**config.mk**
```make
export PLATFORM = asap7
export DESIGN_NAME = tlb_walker
export DESIGN_NICKNAME = d
export VERILOG_FILES = /design/src/rtl/tlb_pkg.sv /design/src/rtl/tlb_walk_arb.sv /design/src/rtl/tlb_walker.sv
export SDC_FILE = /design/constraint.sdc
export NUM_CORES = 1
export LEC_CHECK = 0
export ABC_AREA = 1
export BUFFER_PORTS_ARGS = -buffer_cell BUFx4_ASAP7_75t_R
export CAP_MARGIN = 30
export CELL_PAD_IN_SITES_DETAIL_PLACEMENT = 0
export CELL_PAD_IN_SITES_GLOBAL_PLACEMENT = 1
export CORE_UTILIZATION = 35
export CORNER = BC
export CTS_BUF_LIST = BUFx4_ASAP7_75t_R
export DETAILED_ROUTE_END_ITERATION = 16
export HOLD_SLACK_MARGIN = 6.0
export MAX_ROUTING_LAYER = M5
export PLACE_DENSITY_LB_ADDON = 0.1
export SLEW_MARGIN = 25
export SYNTH_ARGS = -nofsm -noshare
export SYNTH_HDL_FRONTEND = slang
export SYNTH_SLANG_ARGS = --single-unit
```
**constraint.sdc**
```tcl
# times in ps, capacitances in fF
create_clock -name clk -period 220 [get_ports clk]
set_input_delay 11 -clock clk [delete_from_list [all_inputs] [get_ports clk]]
set_output_delay 11 -clock clk [all_outputs]
set_load 0.5 [all_outputs]
```
**src/rtl/tlb_pkg.sv**
```systemverilog
// rtl/tlb_pkg.sv - shared types, fault codes and PTE/key layout for the TLB refill walker
package tlb_pkg;

    typedef enum logic [2:0] {
        ST_IDLE,
        ST_READ,
        ST_FILL,
        ST_DONE,
        ST_FAULT,
        ST_FLUSH
    } state_e;

    localparam logic [7:0] FC_NOT_PRESENT = 8'h84;
    localparam logic [7:0] FC_PROT        = 8'h85;
    localparam logic [7:0] FC_BUS_TIMEOUT = 8'h86;

    localparam int PTE_V         = 0;
    localparam int PTE_U         = 1;
    localparam int PTE_FRAME_LSB = 12;
    localparam int PTE_FRAME_W   = 6;

    localparam int PID_W = 12;
    localparam int VPN_W = 20;

    // One 4-byte PTE per VPN; the sum wraps modulo 2^32.
    function automatic logic [31:0] pte_addr(input logic [31:0] base, input logic [31:0] key);
        return base + {10'b0, key[VPN_W-1:0], 2'b00};
    endfunction

endpackage

```
**src/rtl/tlb_walk_arb.sv**
```systemverilog
// rtl/tlb_walk_arb.sv - two-port round-robin grant for TLB miss requests
module tlb_walk_arb (
    input  logic clk,
    input  logic rst,
    input  logic clk_en,
    input  logic req0_i,
    input  logic req1_i,
    input  logic take_i,
    output logic gnt_valid_o,
    output logic gnt_port_o
);

    logic last_grant_q, last_grant_d;

    // Contention goes to the port not served last; otherwise the lone requester wins.
    assign gnt_port_o  = (req0_i && req1_i) ? ~last_grant_q : req1_i;
    assign gnt_valid_o = req0_i || req1_i;

    always_comb begin
        last_grant_d = last_grant_q;
        if (take_i) begin
            last_grant_d = gnt_port_o;
        end
    end

    always_ff @(posedge clk or posedge rst) begin
        if (rst) begin
            last_grant_q <= 1'b0;
        end else if (clk_en) begin
            last_grant_q <= last_grant_d;
        end
    end

endmodule

```
**src/rtl/tlb_walker.sv**
```systemverilog
// rtl/tlb_walker.sv - TLB refill controller: arbitrates misses, reads PTEs, fills/flushes the TLB
// Optional READ bus timeout enabled by defining WALK_TIMEOUT_EN.
module tlb_walker
    import tlb_pkg::*;
#(
    parameter int TIMEOUT_CYCLES = 1024,
    parameter int TO_W           = 10
) (
    input  logic        clk,
    input  logic        rst,
    input  logic        clk_en,
    input  logic [31:0] ptbr,
    input  logic        miss0_req,
    input  logic [31:0] miss0_key,
    input  logic        miss0_kmode,
    input  logic        miss1_req,
    input  logic [31:0] miss1_key,
    input  logic        miss1_kmode,
    output logic        done0,
    output logic        done1,
    output logic        fault0,
    output logic        fault1,
    output logic [7:0]  fault_code,
    input  logic        flush_req,
    output logic        mem_req,
    output logic [31:0] mem_addr,
    input  logic        mem_ready,
    input  logic [31:0] mem_rdata,
    output logic        tlb_we,
    output logic [31:0] tlb_key,
    output logic [31:0] tlb_data,
    output logic        tlb_clear,
    output logic        busy
);

    state_e                   state_q, state_d;
    logic [31:0]              key_q;
    logic                     kmode_q;
    logic                     port_q;
    logic [PTE_FRAME_W-1:0]   frame_q;
    logic [7:0]               fc_q;
    logic                     flush_pend_q, flush_pend_d;
    logic                     gnt_valid, gnt_port, take;
    logic                     pte_ok;
    logic                     read_expired;
    logic                     unused_pte;

    assign take   = (state_q == ST_IDLE) && !flush_req && !flush_pend_q && gnt_valid;
    assign pte_ok = mem_rdata[PTE_V] && (kmode_q || mem_rdata[PTE_U]);
    assign unused_pte = ^{mem_rdata[31:PTE_FRAME_LSB+PTE_FRAME_W], mem_rdata[PTE_FRAME_LSB-1:2]};

    tlb_walk_arb u_arb (
        .clk         (clk),
        .rst         (rst),
        .clk_en      (clk_en),
        .req0_i      (miss0_req),
        .req1_i      (miss1_req),
        .take_i      (take),
        .gnt_valid_o (gnt_valid),
        .gnt_port_o  (gnt_port)
    );

`ifdef WALK_TIMEOUT_EN
    localparam logic [TO_W-1:0] TO_LAST = TO_W'(TIMEOUT_CYCLES - 1);
    logic [TO_W-1:0] to_cnt_q;

    assign read_expired = (state_q == ST_READ) && !mem_ready && (to_cnt_q == TO_LAST);

    always_ff @(posedge clk or posedge rst) begin
        if (rst) begin
            to_cnt_q <= '0;
        end else if (clk_en) begin
            if (take) begin
                to_cnt_q <= '0;
            end else if (state_q == ST_READ) begin
                to_cnt_q <= to_cnt_q + 1'b1;
            end
        end
    end
`else
    logic unused_to_cfg;
    assign unused_to_cfg = (TIMEOUT_CYCLES > 0) ^ (TO_W > 0);
    assign read_expired  = 1'b0;
`endif

    always_ff @(posedge clk or posedge rst) begin
        if (rst) begin
            state_q <= ST_IDLE;
        end else if (clk_en) begin
            state_q <= state_d;
        end
    end

    always_comb begin
        state_d = state_q;
        unique case (state_q)
            ST_IDLE: begin
                if (flush_req || flush_pend_q) begin
                    state_d = ST_FLUSH;
                end else if (gnt_valid) begin
                    state_d = ST_READ;
                end
            end
            ST_READ: begin
                if (mem_ready) begin
                    state_d = pte_ok ? ST_FILL : ST_FAULT;
                end else if (read_expired) begin
                    state_d = ST_FAULT;
                end
            end
            ST_FILL:  state_d = ST_DONE;
            ST_DONE:  state_d = ST_IDLE;
            ST_FAULT: state_d = ST_IDLE;
            ST_FLUSH: state_d = ST_IDLE;
            default:  state_d = ST_IDLE;
        endcase
    end

    // A flush seen mid-walk is remembered; one seen in FLUSH itself is absorbed.
    always_comb begin
        flush_pend_d = flush_pend_q;
        if (state_q == ST_FLUSH) begin
            flush_pend_d = 1'b0;
        end else if (flush_req && state_q != ST_IDLE) begin
            flush_pend_d = 1'b1;
        end
    end

    always_ff @(posedge clk or posedge rst) begin
        if (rst) begin
            key_q        <= '0;
            kmode_q      <= 1'b0;
            port_q       <= 1'b0;
            frame_q      <= '0;
            fc_q         <= '0;
            flush_pend_q <= 1'b0;
        end else if (clk_en) begin
            flush_pend_q <= flush_pend_d;
            if (take) begin
                key_q   <= gnt_port ? miss1_key : miss0_key;
                kmode_q <= gnt_port ? miss1_kmode : miss0_kmode;
                port_q  <= gnt_port;
            end
            if (state_q == ST_READ && mem_ready) begin
                frame_q <= mem_rdata[PTE_FRAME_LSB +: PTE_FRAME_W];
                fc_q    <= mem_rdata[PTE_V] ? FC_PROT : FC_NOT_PRESENT;
            end else if (read_expired) begin
                fc_q    <= FC_BUS_TIMEOUT;
            end
        end
    end

    // Pulses are gated by the live request so a withdrawn requester sees nothing.
    always_comb begin
        mem_req    = 1'b0;
        mem_addr   = '0;
        tlb_we     = 1'b0;
        tlb_key    = '0;
        tlb_data   = '0;
        tlb_clear  = 1'b0;
        done0      = 1'b0;
        done1      = 1'b0;
        fault0     = 1'b0;
        fault1     = 1'b0;
        fault_code = '0;
        unique case (state_q)
            ST_READ: begin
                mem_req  = 1'b1;
                mem_addr = pte_addr(ptbr, key_q);
            end
            ST_FILL: begin
                tlb_we   = 1'b1;
                tlb_key  = key_q;
                tlb_data = {{(32-PTE_FRAME_W){1'b0}}, frame_q};
            end
            ST_DONE: begin
                done0 = !port_q && miss0_req;
                done1 = port_q && miss1_req;
            end
            ST_FAULT: begin
                fault0     = !port_q && miss0_req;
                fault1     = port_q && miss1_req;
                fault_code = (fault0 || fault1) ? fc_q : 8'h00;
            end
            ST_FLUSH: tlb_clear = 1'b1;
            default: ;
        endcase
    end

    assign busy = (state_q != ST_IDLE) || flush_pend_q;

endmodule

```
**asap7_excerpts/config.mk**
```make
# From asap7/config.mk (excerpt)
# A value set with ?= is a default, which the design's own settings replace.
export DONT_USE_CELLS          = *x1p*_ASAP7* *xp*_ASAP7*
export DONT_USE_CELLS          += SDF* ICG*
export MIN_ROUTING_LAYER       ?= M2
export MIN_CLK_ROUTING_LAYER   ?= M4
export MAX_ROUTING_LAYER       ?= M7
```
**asap7_excerpts/tech.lef**
```lef
# From asap7/lef/asap7_tech_1x_201209.lef (excerpt)
LAYER M1
  TYPE ROUTING ;
  DIRECTION VERTICAL ;
  PITCH 0.036 ;
  WIDTH 0.018 ;
END M1
LAYER M2
  TYPE ROUTING ;
  DIRECTION HORIZONTAL ;
  WIDTH 0.018 ;
  PITCH 0.045 0.036 ;
END M2
LAYER M3
  TYPE ROUTING ;
  DIRECTION VERTICAL ;
  PITCH 0.036 ;
  WIDTH 0.018 ;
END M3
LAYER M4
  TYPE ROUTING ;
  DIRECTION HORIZONTAL ;
  PITCH 0.048 ;
  WIDTH 0.024 ;
END M4
LAYER M5
  TYPE ROUTING ;
  DIRECTION VERTICAL ;
  PITCH 0.048 ;
  WIDTH 0.024 ;
END M5
LAYER M6
  TYPE ROUTING ;
  DIRECTION HORIZONTAL ;
  PITCH 0.064 ;
  WIDTH 0.032 ;
END M6
LAYER M7
  TYPE ROUTING ;
  DIRECTION VERTICAL ;
  PITCH 0.064 ;
  WIDTH 0.032 ;
  TYPE ROUTING ;
  DIRECTION VERTICAL ;
END M7
# From asap7/lef/asap7sc7p5t_28_R_1x_220121a.lef (excerpt)
SITE asap7sc7p5t
  CLASS CORE ;
  SIZE 0.054 BY 0.270 ;
END asap7sc7p5t
```
**asap7_excerpts/setRC.tcl**
```tcl
# From asap7/setRC.tcl (excerpt)
# kohm/um and fF/um, for estimates until the routed wires are extracted.
set_layer_rc -layer M2 -resistance 4.62311E-02 -capacitance 1.84542E-01
set_layer_rc -layer M3 -resistance 3.63251E-02 -capacitance 1.53955E-01
set_layer_rc -layer M4 -resistance 2.03083E-02 -capacitance 1.89434E-01
set_layer_rc -layer M5 -resistance 1.93005E-02 -capacitance 1.71593E-01
set_layer_rc -layer M6 -resistance 1.18619E-02 -capacitance 1.76146E-01
set_layer_rc -layer M7 -resistance 1.25311E-02 -capacitance 1.47030E-01
set_wire_rc -signal -resistance 3.23151E-02 -capacitance 1.73323E-01
set_wire_rc -clock -resistance 5.13971E-02 -capacitance 1.44549E-01
```
**asap7_excerpts/cells.lib**
```liberty
/* Parts of the Liberty data used for synthesis and timing (excerpt, values as in the source).
   Cells: for some kinds of gate, the type with the most instances after synthesis. It also covers
   part of the worst setup path after layout. Some of that path's arcs have their delay table, with
   only the index points near the path's slews and loads. Further tables are examples, with their
   first few index points only. Units and nominal conditions, the same in each file, are given once.
   Other cells, attributes and tables are omitted. */
/* asap7/lib/NLDM/asap7sc7p5t_AO_RVT_FF_nldm_211120.lib.gz */
library (asap7sc7p5t_AO_RVT_FF_nldm_211120) {
  delay_model : table_lookup;
  capacitive_load_unit (1,ff);
  leakage_power_unit : "1pW";
  time_unit : "1ps";
  voltage_unit : "1V";
  input_threshold_pct_fall : 50;
  input_threshold_pct_rise : 50;
  nom_temperature : 0;
  nom_voltage : 0.77;
  output_threshold_pct_fall : 50;
  output_threshold_pct_rise : 50;
  slew_lower_threshold_pct_fall : 10;
  slew_lower_threshold_pct_rise : 10;
  slew_upper_threshold_pct_fall : 90;
  slew_upper_threshold_pct_rise : 90;
  operating_conditions (PVT_0P77V_0C) {
    process : 1;
    temperature : 0;
    voltage : 0.77;
  }
  lu_table_template (delay_template_7x7_x1) {
    variable_1 : input_net_transition;
    variable_2 : total_output_net_capacitance;
  }
  cell (AO21x1_ASAP7_75t_R) {
    area : 0.08748;
    leakage_power () {
      value : 82.0151;
    }
    pin (Y) {
      direction : output;
      function : "(A1 * A2) + (B)";
    }
    pin (A1) {
      direction : input;
      capacitance : 0.620008;
      rise_capacitance : 0.620008;
      fall_capacitance : 0.611597;
    }
    pin (A2) {
      direction : input;
      capacitance : 0.634173;
      rise_capacitance : 0.634173;
      fall_capacitance : 0.634001;
    }
    pin (B) {
      direction : input;
      capacitance : 0.634463;
      rise_capacitance : 0.626818;
      fall_capacitance : 0.634463;
    }
  }
  cell (AOI21x1_ASAP7_75t_R) {
    area : 0.11664;
    pin (Y) {
      direction : output;
      function : "(!A1 * !B) + (!A2 * !B)";
      timing () {
        related_pin : "A2";
        timing_sense : negative_unate;
        timing_type : combinational;
        cell_fall (delay_template_7x7_x1) {
          index_1 ("20, 40");
          index_2 ("1.44, 2.88, 5.76, 11.52");
          values ( \
            "10.0469, 13.3079, 19.2672, 30.7599", \
            "12.2812, 16.0728, 22.8223, 34.6304" \
          );
        }
      }
    }
    pin (A1) {
      direction : input;
      capacitance : 1.23979;
      rise_capacitance : 1.22328;
      fall_capacitance : 1.23979;
    }
    pin (A2) {
      direction : input;
      capacitance : 1.08977;
      rise_capacitance : 1.08884;
      fall_capacitance : 1.08977;
    }
    pin (B) {
      direction : input;
      capacitance : 1.24162;
      rise_capacitance : 1.24162;
      fall_capacitance : 1.23913;
    }
  }
}
/* asap7/lib/NLDM/asap7sc7p5t_INVBUF_RVT_FF_nldm_220122.lib.gz */
library (asap7sc7p5t_INVBUF_RVT_FF_nldm_211120) {
  cell (INVx1_ASAP7_75t_R) {
    area : 0.04374;
    leakage_power () {
      value : 32.6162;
    }
    pin (Y) {
      direction : output;
      function : "!A";
    }
    pin (A) {
      direction : input;
      capacitance : 0.683716;
      rise_capacitance : 0.683678;
      fall_capacitance : 0.683716;
    }
  }
}
/* asap7/lib/NLDM/asap7sc7p5t_OA_RVT_FF_nldm_211120.lib.gz */
library (asap7sc7p5t_OA_RVT_FF_nldm_211120) {
  lu_table_template (delay_template_7x7_x1) {
    variable_1 : input_net_transition;
    variable_2 : total_output_net_capacitance;
  }
  cell (OAI21x1_ASAP7_75t_R) {
    area : 0.11664;
    pin (Y) {
      direction : output;
      function : "(!A1 * !A2) + (!B)";
      timing () {
        related_pin : "A2";
        timing_sense : negative_unate;
        timing_type : combinational;
        cell_rise (delay_template_7x7_x1) {
          index_1 ("20, 40, 80");
          index_2 ("0.72, 1.44, 2.88");
          values ( \
            "10.6223, 12.7978, 16.8088", \
            "13.2696, 15.9262, 20.5735", \
            "17.2274, 20.5181, 26.2519" \
          );
        }
      }
    }
    pin (A1) {
      direction : input;
      capacitance : 1.23921;
      rise_capacitance : 1.23921;
      fall_capacitance : 1.22492;
    }
    pin (A2) {
      direction : input;
      capacitance : 1.07892;
      rise_capacitance : 1.07761;
      fall_capacitance : 1.07892;
    }
    pin (B) {
      direction : input;
      capacitance : 1.37889;
      rise_capacitance : 1.37827;
      fall_capacitance : 1.37889;
    }
  }
}
/* asap7/lib/NLDM/asap7sc7p5t_SIMPLE_RVT_FF_nldm_211120.lib.gz */
library (asap7sc7p5t_SIMPLE_RVT_FF_nldm_250407) {
  lu_table_template (delay_template_7x7) {
    variable_1 : input_net_transition;
    variable_2 : total_output_net_capacitance;
  }
  power_lut_template (power_template_7x7) {
    variable_1 : input_transition_time;
    variable_2 : total_output_net_capacitance;
  }
  cell (AND2x2_ASAP7_75t_R) {
    area : 0.08748;
    cell_leakage_power : 91.3895;
    leakage_power () {
      value : 91.3895;
    }
    pin (Y) {
      direction : output;
      function : "(A * B)";
    }
    pin (A) {
      direction : input;
      capacitance : 0.565527;
      rise_capacitance : 0.565527;
      fall_capacitance : 0.554236;
    }
    pin (B) {
      direction : input;
      capacitance : 0.577011;
      rise_capacitance : 0.576139;
      fall_capacitance : 0.577011;
    }
  }
  cell (NAND2x1_ASAP7_75t_R) {
    area : 0.08748;
    cell_leakage_power : 73.0228;
    leakage_power () {
      value : 73.0228;
    }
    pin (Y) {
      direction : output;
      function : "(!A) + (!B)";
    }
    pin (A) {
      direction : input;
      capacitance : 1.07898;
      rise_capacitance : 1.07898;
      fall_capacitance : 1.04531;
    }
    pin (B) {
      direction : input;
      capacitance : 1.08055;
      rise_capacitance : 1.07894;
      fall_capacitance : 1.08055;
    }
  }
  cell (NOR2x1_ASAP7_75t_R) {
    area : 0.08748;
    cell_leakage_power : 45.8729;
    leakage_power () {
      value : 45.8729;
    }
    pin (Y) {
      direction : output;
      function : "(!A * !B)";
      internal_power () {
        related_pin : "B";
        rise_power (power_template_7x7) {
          index_1 ("5, 10");
          index_2 ("0.72, 1.44, 2.88");
          values ( \
            "0.582777, 0.596245, 0.607077", \
            "0.567803, 0.578972, 0.593691" \
          );
        }
      }
    }
    pin (A) {
      direction : input;
      capacitance : 1.08944;
      rise_capacitance : 1.05275;
      fall_capacitance : 1.08944;
    }
    pin (B) {
      direction : input;
      capacitance : 1.10419;
      rise_capacitance : 1.10419;
      fall_capacitance : 1.10223;
    }
  }
  cell (NOR2x2_ASAP7_75t_R) {
    area : 0.1458;
    pin (Y) {
      direction : output;
      function : "(!A * !B)";
      timing () {
        related_pin : "A";
        timing_sense : negative_unate;
        timing_type : combinational;
        cell_fall (delay_template_7x7) {
          index_1 ("20, 40");
          index_2 ("1.44, 2.88, 5.76");
          values ( \
            "10.7156, 13.02, 16.8879", \
            "13.7775, 16.8085, 21.8272" \
          );
        }
      }
    }
    pin (A) {
      direction : input;
      capacitance : 2.10831;
      rise_capacitance : 2.03878;
      fall_capacitance : 2.10831;
    }
    pin (B) {
      direction : input;
      capacitance : 2.22658;
      rise_capacitance : 2.22658;
      fall_capacitance : 2.22236;
    }
  }
}
/* asap7/lib/NLDM/asap7sc7p5t_SEQ_RVT_FF_nldm_220123.lib */
library (asap7sc7p5t_SEQ_RVT_FF_nldm_220123) {
  lu_table_template (delay_template_7x7) {
    variable_1 : input_net_transition;
    variable_2 : total_output_net_capacitance;
  }
  cell (DFFASRHQNx1_ASAP7_75t_R) {
    area : 0.37908;
    pin (QN) {
      direction : output;
      function : "IQN";
      timing () {
        related_pin : "CLK";
        timing_sense : non_unate;
        timing_type : rising_edge;
        cell_rise (delay_template_7x7) {
          index_1 ("5, 10, 20, 40");
          index_2 ("1.44, 2.88, 5.76, 11.52");
          values ( \
            "40.4758, 46.3054, 55.9834, 72.4464", \
            "42.001, 47.8334, 57.5094, 74.0094", \
            "44.7092, 50.5411, 60.2201, 76.7139", \
            "48.6359, 54.4694, 64.1477, 80.6348" \
          );
        }
      }
    }
    pin (CLK) {
      direction : input;
      capacitance : 0.503152;
      rise_capacitance : 0.503152;
      fall_capacitance : 0.502958;
    }
    pin (D) {
      direction : input;
      capacitance : 0.623429;
      rise_capacitance : 0.623429;
      fall_capacitance : 0.620511;
    }
    pin (RESETN) {
      direction : input;
      capacitance : 0.802909;
      rise_capacitance : 0.802909;
      fall_capacitance : 0.800303;
    }
    pin (SETN) {
      direction : input;
      capacitance : 1.16446;
      rise_capacitance : 1.16211;
      fall_capacitance : 1.16446;
    }
    ff (IQN,IQNN) {
      clear : "!SETN";
      clocked_on : "CLK";
      next_state : "!D";
      preset : "!RESETN";
    }
  }
}
```
# == Word level (Yosys, flattened, before mapping) ==
# Index checks and enable logic that the tools add are counted.
# totals
ff_bits,52
in_bits,137
out_inout_bits,112
elab_cells,64
# op_classes
add_sub_neg,1
eq_ne,7
mux,24
bitwise_logic,1
n_reduce_logical,24
# ops
cell,n
two-way mux 32 bit,3
adder 32 x 22 -> 32 bit,1
two-way mux 8 bit,3
two-way mux 1 bit,12
two-way mux 3 bit,4
logical AND 1 bit,9
one-hot mux 3 bit (3 select lines),1
== test 3 x 2 -> 1 bit (second input constant),2
== test 3 bit (second input constant),2
two-way mux 6 bit,1
AND reduction 2 bit,3
logical OR 1 bit,5
== test 3 x 1 -> 1 bit (second input constant),1
zero test 1 bit,3
zero test 3 bit,1
inequality test 3 x 2 -> 1 bit (second input constant),1
AND reduction 3 bit,1
nonzero test 3 bit,1
inequality test 2 bit (second input constant),1
nonzero test 2 bit,1
NOT 1 bit,1

# == Depth between registers and ports, before layout ==
# depth
depth_word,5
depth_mapped,11
depth_no_buf,11

# == Hierarchy ==
# A second synthesis with hierarchy kept.
# hier_totals
cells_unflattened,764
hier_area_um2,84.666
# modules_own_cells
module,instances,cells_each,area_each_um2,seq_area_each_um2
tlb_walker,1,753,83.500,17.438
tlb_walk_arb,1,11,1.166,0.379

# == Worst setup path before layout ==
# OpenSTA, ideal clock, no wires.
# synth_timing
path_kind,reg-to-output
start,register key_q[1]
end,output mem_addr[22]
t_arrival_ps,212.3
required_ps,209.0
slack_ps,-3.3
stages_incl_launch_ff,11
path_buffers,1
path_cell_list,DFFASRHQNx1 > BUFx2 > INVx1 > FAx1 > NOR2x2 > OAI21x1 > OAI21x1 > AOI21x1 > OAI21x1 > AND2x4 > NOR2x2
# synth_between
elab_chain_len,2
# synth_rtl
element,line_no,source
from (decl),tlb_walker.sv:37,logic [31:0] key_q;
from (signal assigned),tlb_walker.sv:140,key_q <= gnt_port ? miss1_key : miss0_key;
adder 32 x 22 -> 32 bit,tlb_pkg.sv:27,"return base + {10'b0, key[VPN_W-1:0], 2'b00};"
two-way mux 32 bit,tlb_walker.sv:166,unique case (state_q)
to (decl),tlb_walker.sv:26,"output logic [31:0] mem_addr,"
# Every way passes these cells.

# == Worst setup path after layout ==
# layout_timing
start,register key_q[0]
end,output mem_addr[20]
# Same word-level chain as after synthesis.

# == Use of the excerpt's cells after synthesis ==
# synth_cells_by_type
lib_cell,n,total_area_um2
NOR2x1,117,10.235
INVx1,90,3.937
AO21x1,80,6.998
AND2x2,67,5.861
AOI21x1,64,7.465
NAND2x1,61,5.336
DFFASRHQNx1,46,17.438
OAI21x1,43,5.016
NOR2x2,20,2.916
other types (23),177,19.027
all cells,765,84.229

# == Worst setup path after layout, arc by arc ==
# Extracted parasitics: loads include the wires, and delays are computed at the effective capacitance, not at the whole load.
# layout_launch
path_kind,reg-to-output
launch_clk_at_ps,42.7
# layout_arcs
lib_cell,arc,edge_in_out,input_wire_delay_ps,input_transition_ps,load_cap_fF,cell_delay_ps
DFFASRHQNx1,CLK->QN,rise->rise,0.0,19.0,2.97,50.4
NOR2x2,A->Y,rise->fall,0.3,28.3,2.39,13.7
FAx1,CI->CON,fall->rise,0.1,14.7,4.00,33.5
INVx1,A->Y,rise->fall,0.6,60.6,1.52,15.1
NAND3x1,A->Y,fall->rise,0.1,19.8,3.68,20.0
AOI21x1,A2->Y,rise->fall,0.8,32.7,4.20,17.8
OAI21x1,A2->Y,fall->rise,0.7,28.0,1.17,13.1
NAND2x1,B->Y,rise->fall,0.1,16.3,1.89,10.3
AND2x2,A->Y,fall->fall,0.2,13.7,2.26,18.9
NOR2x2,A->Y,fall->rise,0.3,9.5,1.84,8.4
BUFx6f,A->Y,rise->rise,0.4,12.2,0.68,12.0
# layout_capture
t_arrival_ps,259.6
required_ps,209.0
slack_ps,-50.6

==> out/qor.txt <==
post-synthesis register bit count - 46
Rel. slew slack - 62.9%
Switching Share - 45.4%
maximum clock path buffer count - 2
worst-path maximum fanout - 4
first-pass GRT wire length - 3440 µm
Worst R2R Path Depth - 7
WP data required - 209 ps
CTS tree - done
Clock Sinks - 46
Slew @ Worst Pin - 119 ps
f_max - 3700 MHz
combinational power share - 77.9%
iteration count of the initial detailed-routing pass - 3
status - complete, but fails checks
clock power share - 3.9%
Synth Instances - 765
leak pwr - 74.8 nW
Reg power frac - 18.3%
Max Slew Vio Count - 0
P_int - 2.21 mW
Die W - 17.5 µm
final hold vios - 0
Tmin final - 271 ps
crit path capture type - primary output
Crit Path Class - reg -> out
Antenna Violating Nets Remaining - 0
Hold Worst Slack - 7.50 ps
Max IR drop VDD - 0.00813 V
placer congestion estimate - 0.625
global route overflow - 0
period utilization - 123%
failing checks - negative setup slack
Post-route DRC - 0
fillers - 1442
Tot GR Track Use - 11.4%
DR iter-0 viols - 42
hold depth - 4
Clock Root Buffer - BUFx4
Final #Nets - 1257
Avg WL per Cell - 1.80 µm
count of cell types in the netlist - 32
post-synthesis sequential area ratio - 20.7%
cell area after synthesis - 84.2 µm²
post-route clock skew - 1.99 ps
Via density - 5.84
routed wire length - 2220 µm
worst min path class - in -> reg
# diodes - 0
core area - 238 µm²
die footprint - 307 µm²
vias in the first global route - 7035
Clock Latency Late Sink - 42 ps
Detail Placement HPWL - 1880 µm
post-place setup slack - -11.8 ps
Pwr Density - 33500 nW/µm²
Synth Warn # - 1
number of CTS-inserted buffers - 5
vias - 7204
final setup fails - 27
share of layout cells above drive strength 1 - 46.6%
H-tree Lvls - 2
row cnt - 57
Avg Cell Area, Syn - 0.110 µm²
Clock Pin Slew Worst Setup and Hold Paths - 19 ps
Worst Slack Setup Final - -50.6 ps
Starting Density - 35.4%
Startpoint Class - flop
Max Cap Viol - 0
largest net degree at the start of global routing - 47
IO buf count - 193
Die Ht - 17.5 µm
RSZ-0062 raised after global routing - yes
WP data arrival - 260 ps
Net Sw Power - 1.83 mW
Area Growth Syn to Fin - 42.9%
IO Pins - 249
## registers in the layout (all words and copies together) (netlist names)
signal,count
key_q,32
frame_q,6
state_q,3
fc_q,2
flush_pend_q,1
kmode_q,1
port_q,1
## cells in the final DEF, fill, tap and decap left out
cell         count
AND4x2           1
NAND2x1         54
AND3x1          19
INVx1           84
NAND3x1         10
AND2x4           2
TIELOx1         31
AND5x1           1
OAI22x1          1
BUFx4f          12
AOI21x1         64
AND2x2          67
AND4x1           1
INVx2           18
XOR2x1           2
OA21x2          24
FAx1             1
XNOR2x2         11
OR2x2            2
TIEHIx1         46
XOR2x2          16
NOR2x2          25
BUFx2           56
BUFx6f          22
XNOR2x1          2
BUFx12f          1
NOR2x1         112
AO21x1          80
AND3x4           1
OA22x2           1
OAI21x1         43
AOI211x1         1
BUFx3           72
NAND3x2          1
DFFASRHQNx1     46
BUFx4          170
NAND2x2         18
INVx3            1
## metrics by stage
| stage | area [µm²] | std cells | power [mW] | utilization (%) | TNS (ps) |
|---|---|---|---|---|---|
| after floorplan | 87.5 | 840 | 2.78 | - | 0 |
| after global placement | 111 | 1142 | 3.61 | 46.7 | -47.5 |
| after detailed placement | 111 | 1142 | 3.61 | 46.7 | -73.4 |
| after CTS | 118 | 1217 | 3.95 | 49.7 | -1132 |
| after global routing | 120 | 1233 | 4.22 | 50.6 | -1314 |
| final | 120 | 1233 | 4.04 | 50.6 | -1041 |
## final timing paths
kind,to,from,slack [ps]
worst max-delay path,mem_addr[20],key_q[0]$_DFFE_PP0P_,-51
worst min-delay path,key_q[4]$_DFFE_PP0P_,miss0_key[4],7
worst max register to register,state_q[1]$_DFFE_PP0P_,state_q[0]$_DFFE_PP0P_,22
worst min register to register,fc_q[2]$_DFFE_PP0P_,fc_q[2]$_DFFE_PP0P_,49
max in group asynchronous,port_q$_DFFE_PP0P_,rst,177
min in group asynchronous,key_q[28]$_DFFE_PP0P_,rst,8
## synthesized netlist by cell type
master | number | area (µm²)
AND5x1 | 1 | 0.117
OA22x2 | 1 | 0.146
XNOR2x1 | 2 | 0.350
FAx1 | 1 | 0.204
NOR2x1 | 117 | 10.2
INVx2 | 10 | 0.583
BUFx4f | 1 | 0.117
BUFx3 | 7 | 0.612
INVx3 | 1 | 0.0729
OAI21x1 | 43 | 5.02
AND3x1 | 20 | 1.75
OR2x2 | 2 | 0.175
NAND2x1 | 61 | 5.34
DFFASRHQNx1 | 46 | 17.4
OAI22x1 | 1 | 0.146
AOI211x1 | 1 | 0.175
AND2x4 | 2 | 0.292
XNOR2x2 | 11 | 1.76
TIELOx1 | 1 | 0.0437
NAND3x1 | 11 | 1.76
BUFx2 | 48 | 3.50
NAND2x2 | 11 | 1.60
OA21x2 | 24 | 2.45
AOI21x1 | 64 | 7.46
NOR2x2 | 20 | 2.92
INVx1 | 90 | 3.94
AND4x1 | 2 | 0.204
XOR2x1 | 2 | 0.350
AO21x1 | 80 | 7.00
XOR2x2 | 16 | 2.57
AND2x2 | 67 | 5.86
TIEHIx1 | 1 | 0.0437
## per-layer routing
layer	track usage, %	wire length [µm]	up-vias
M7	-	0	-
M6	-	0	0
M5	3.90	165	0
M4	2.78	155	135
M3	17.3	1030	323
M2	19.0	863	3736
M1	-	-	3010
## worst max-delay path, stage by stage (launching register included)
cell and delay, ps:
DFFASRHQNx1 50, NOR2x2 14, FAx1 33, INVx1 15, NAND3x1 20, AOI21x1 18, OAI21x1 13, NAND2x1 10
AND2x2 19, NOR2x2 8, BUFx6f 12
## power by group through the flow
stage	clock network, mW	logic, mW	registers, mW
floorplan	0	2.04	0.742
global placement	0	2.86	0.751
detailed placement	0	2.86	0.752
CTS	0.160	3.05	0.740
global route	0.168	3.30	0.752
finish	0.156	3.14	0.738
## cell families after synthesis
logic type	share of synthesized area (%)
AO/OA/AOI/OAI	26.6
XOR/XNOR	5.97
adder cells (fa/ha/maj)	0.242
buffers and inverters	10.5
flip-flops	20.7
other	0.104
AND/OR/NAND/NOR	35.9
## area by class of cell
cell class | instances | area [µm²] | share of cell area (%)
repair buffers | 328 | 32.1 | 26.7
clock buffers | 5 | 0.510 | 0.424
clock inverters | 2 | 0.117 | 0.0969
well taps | 114 | 3.32 | 2.76
flip-flops and latches | 46 | 17.4 | 14.5
inverters | 101 | 4.68 | 3.89
multi-input cells | 560 | 58.8 | 48.9
tie cells | 77 | 3.37 | 2.80
## timing repair
action	in CTS	in global routing
setup endpoints to repair	50	64
setup buffers	16	15
cloned	0	0
hold buffers	54	2
pin swaps	61	38
endpoints found under the hold margin	46	2
gates resized for setup	58	15
Power figures use the tool's default switching activity.
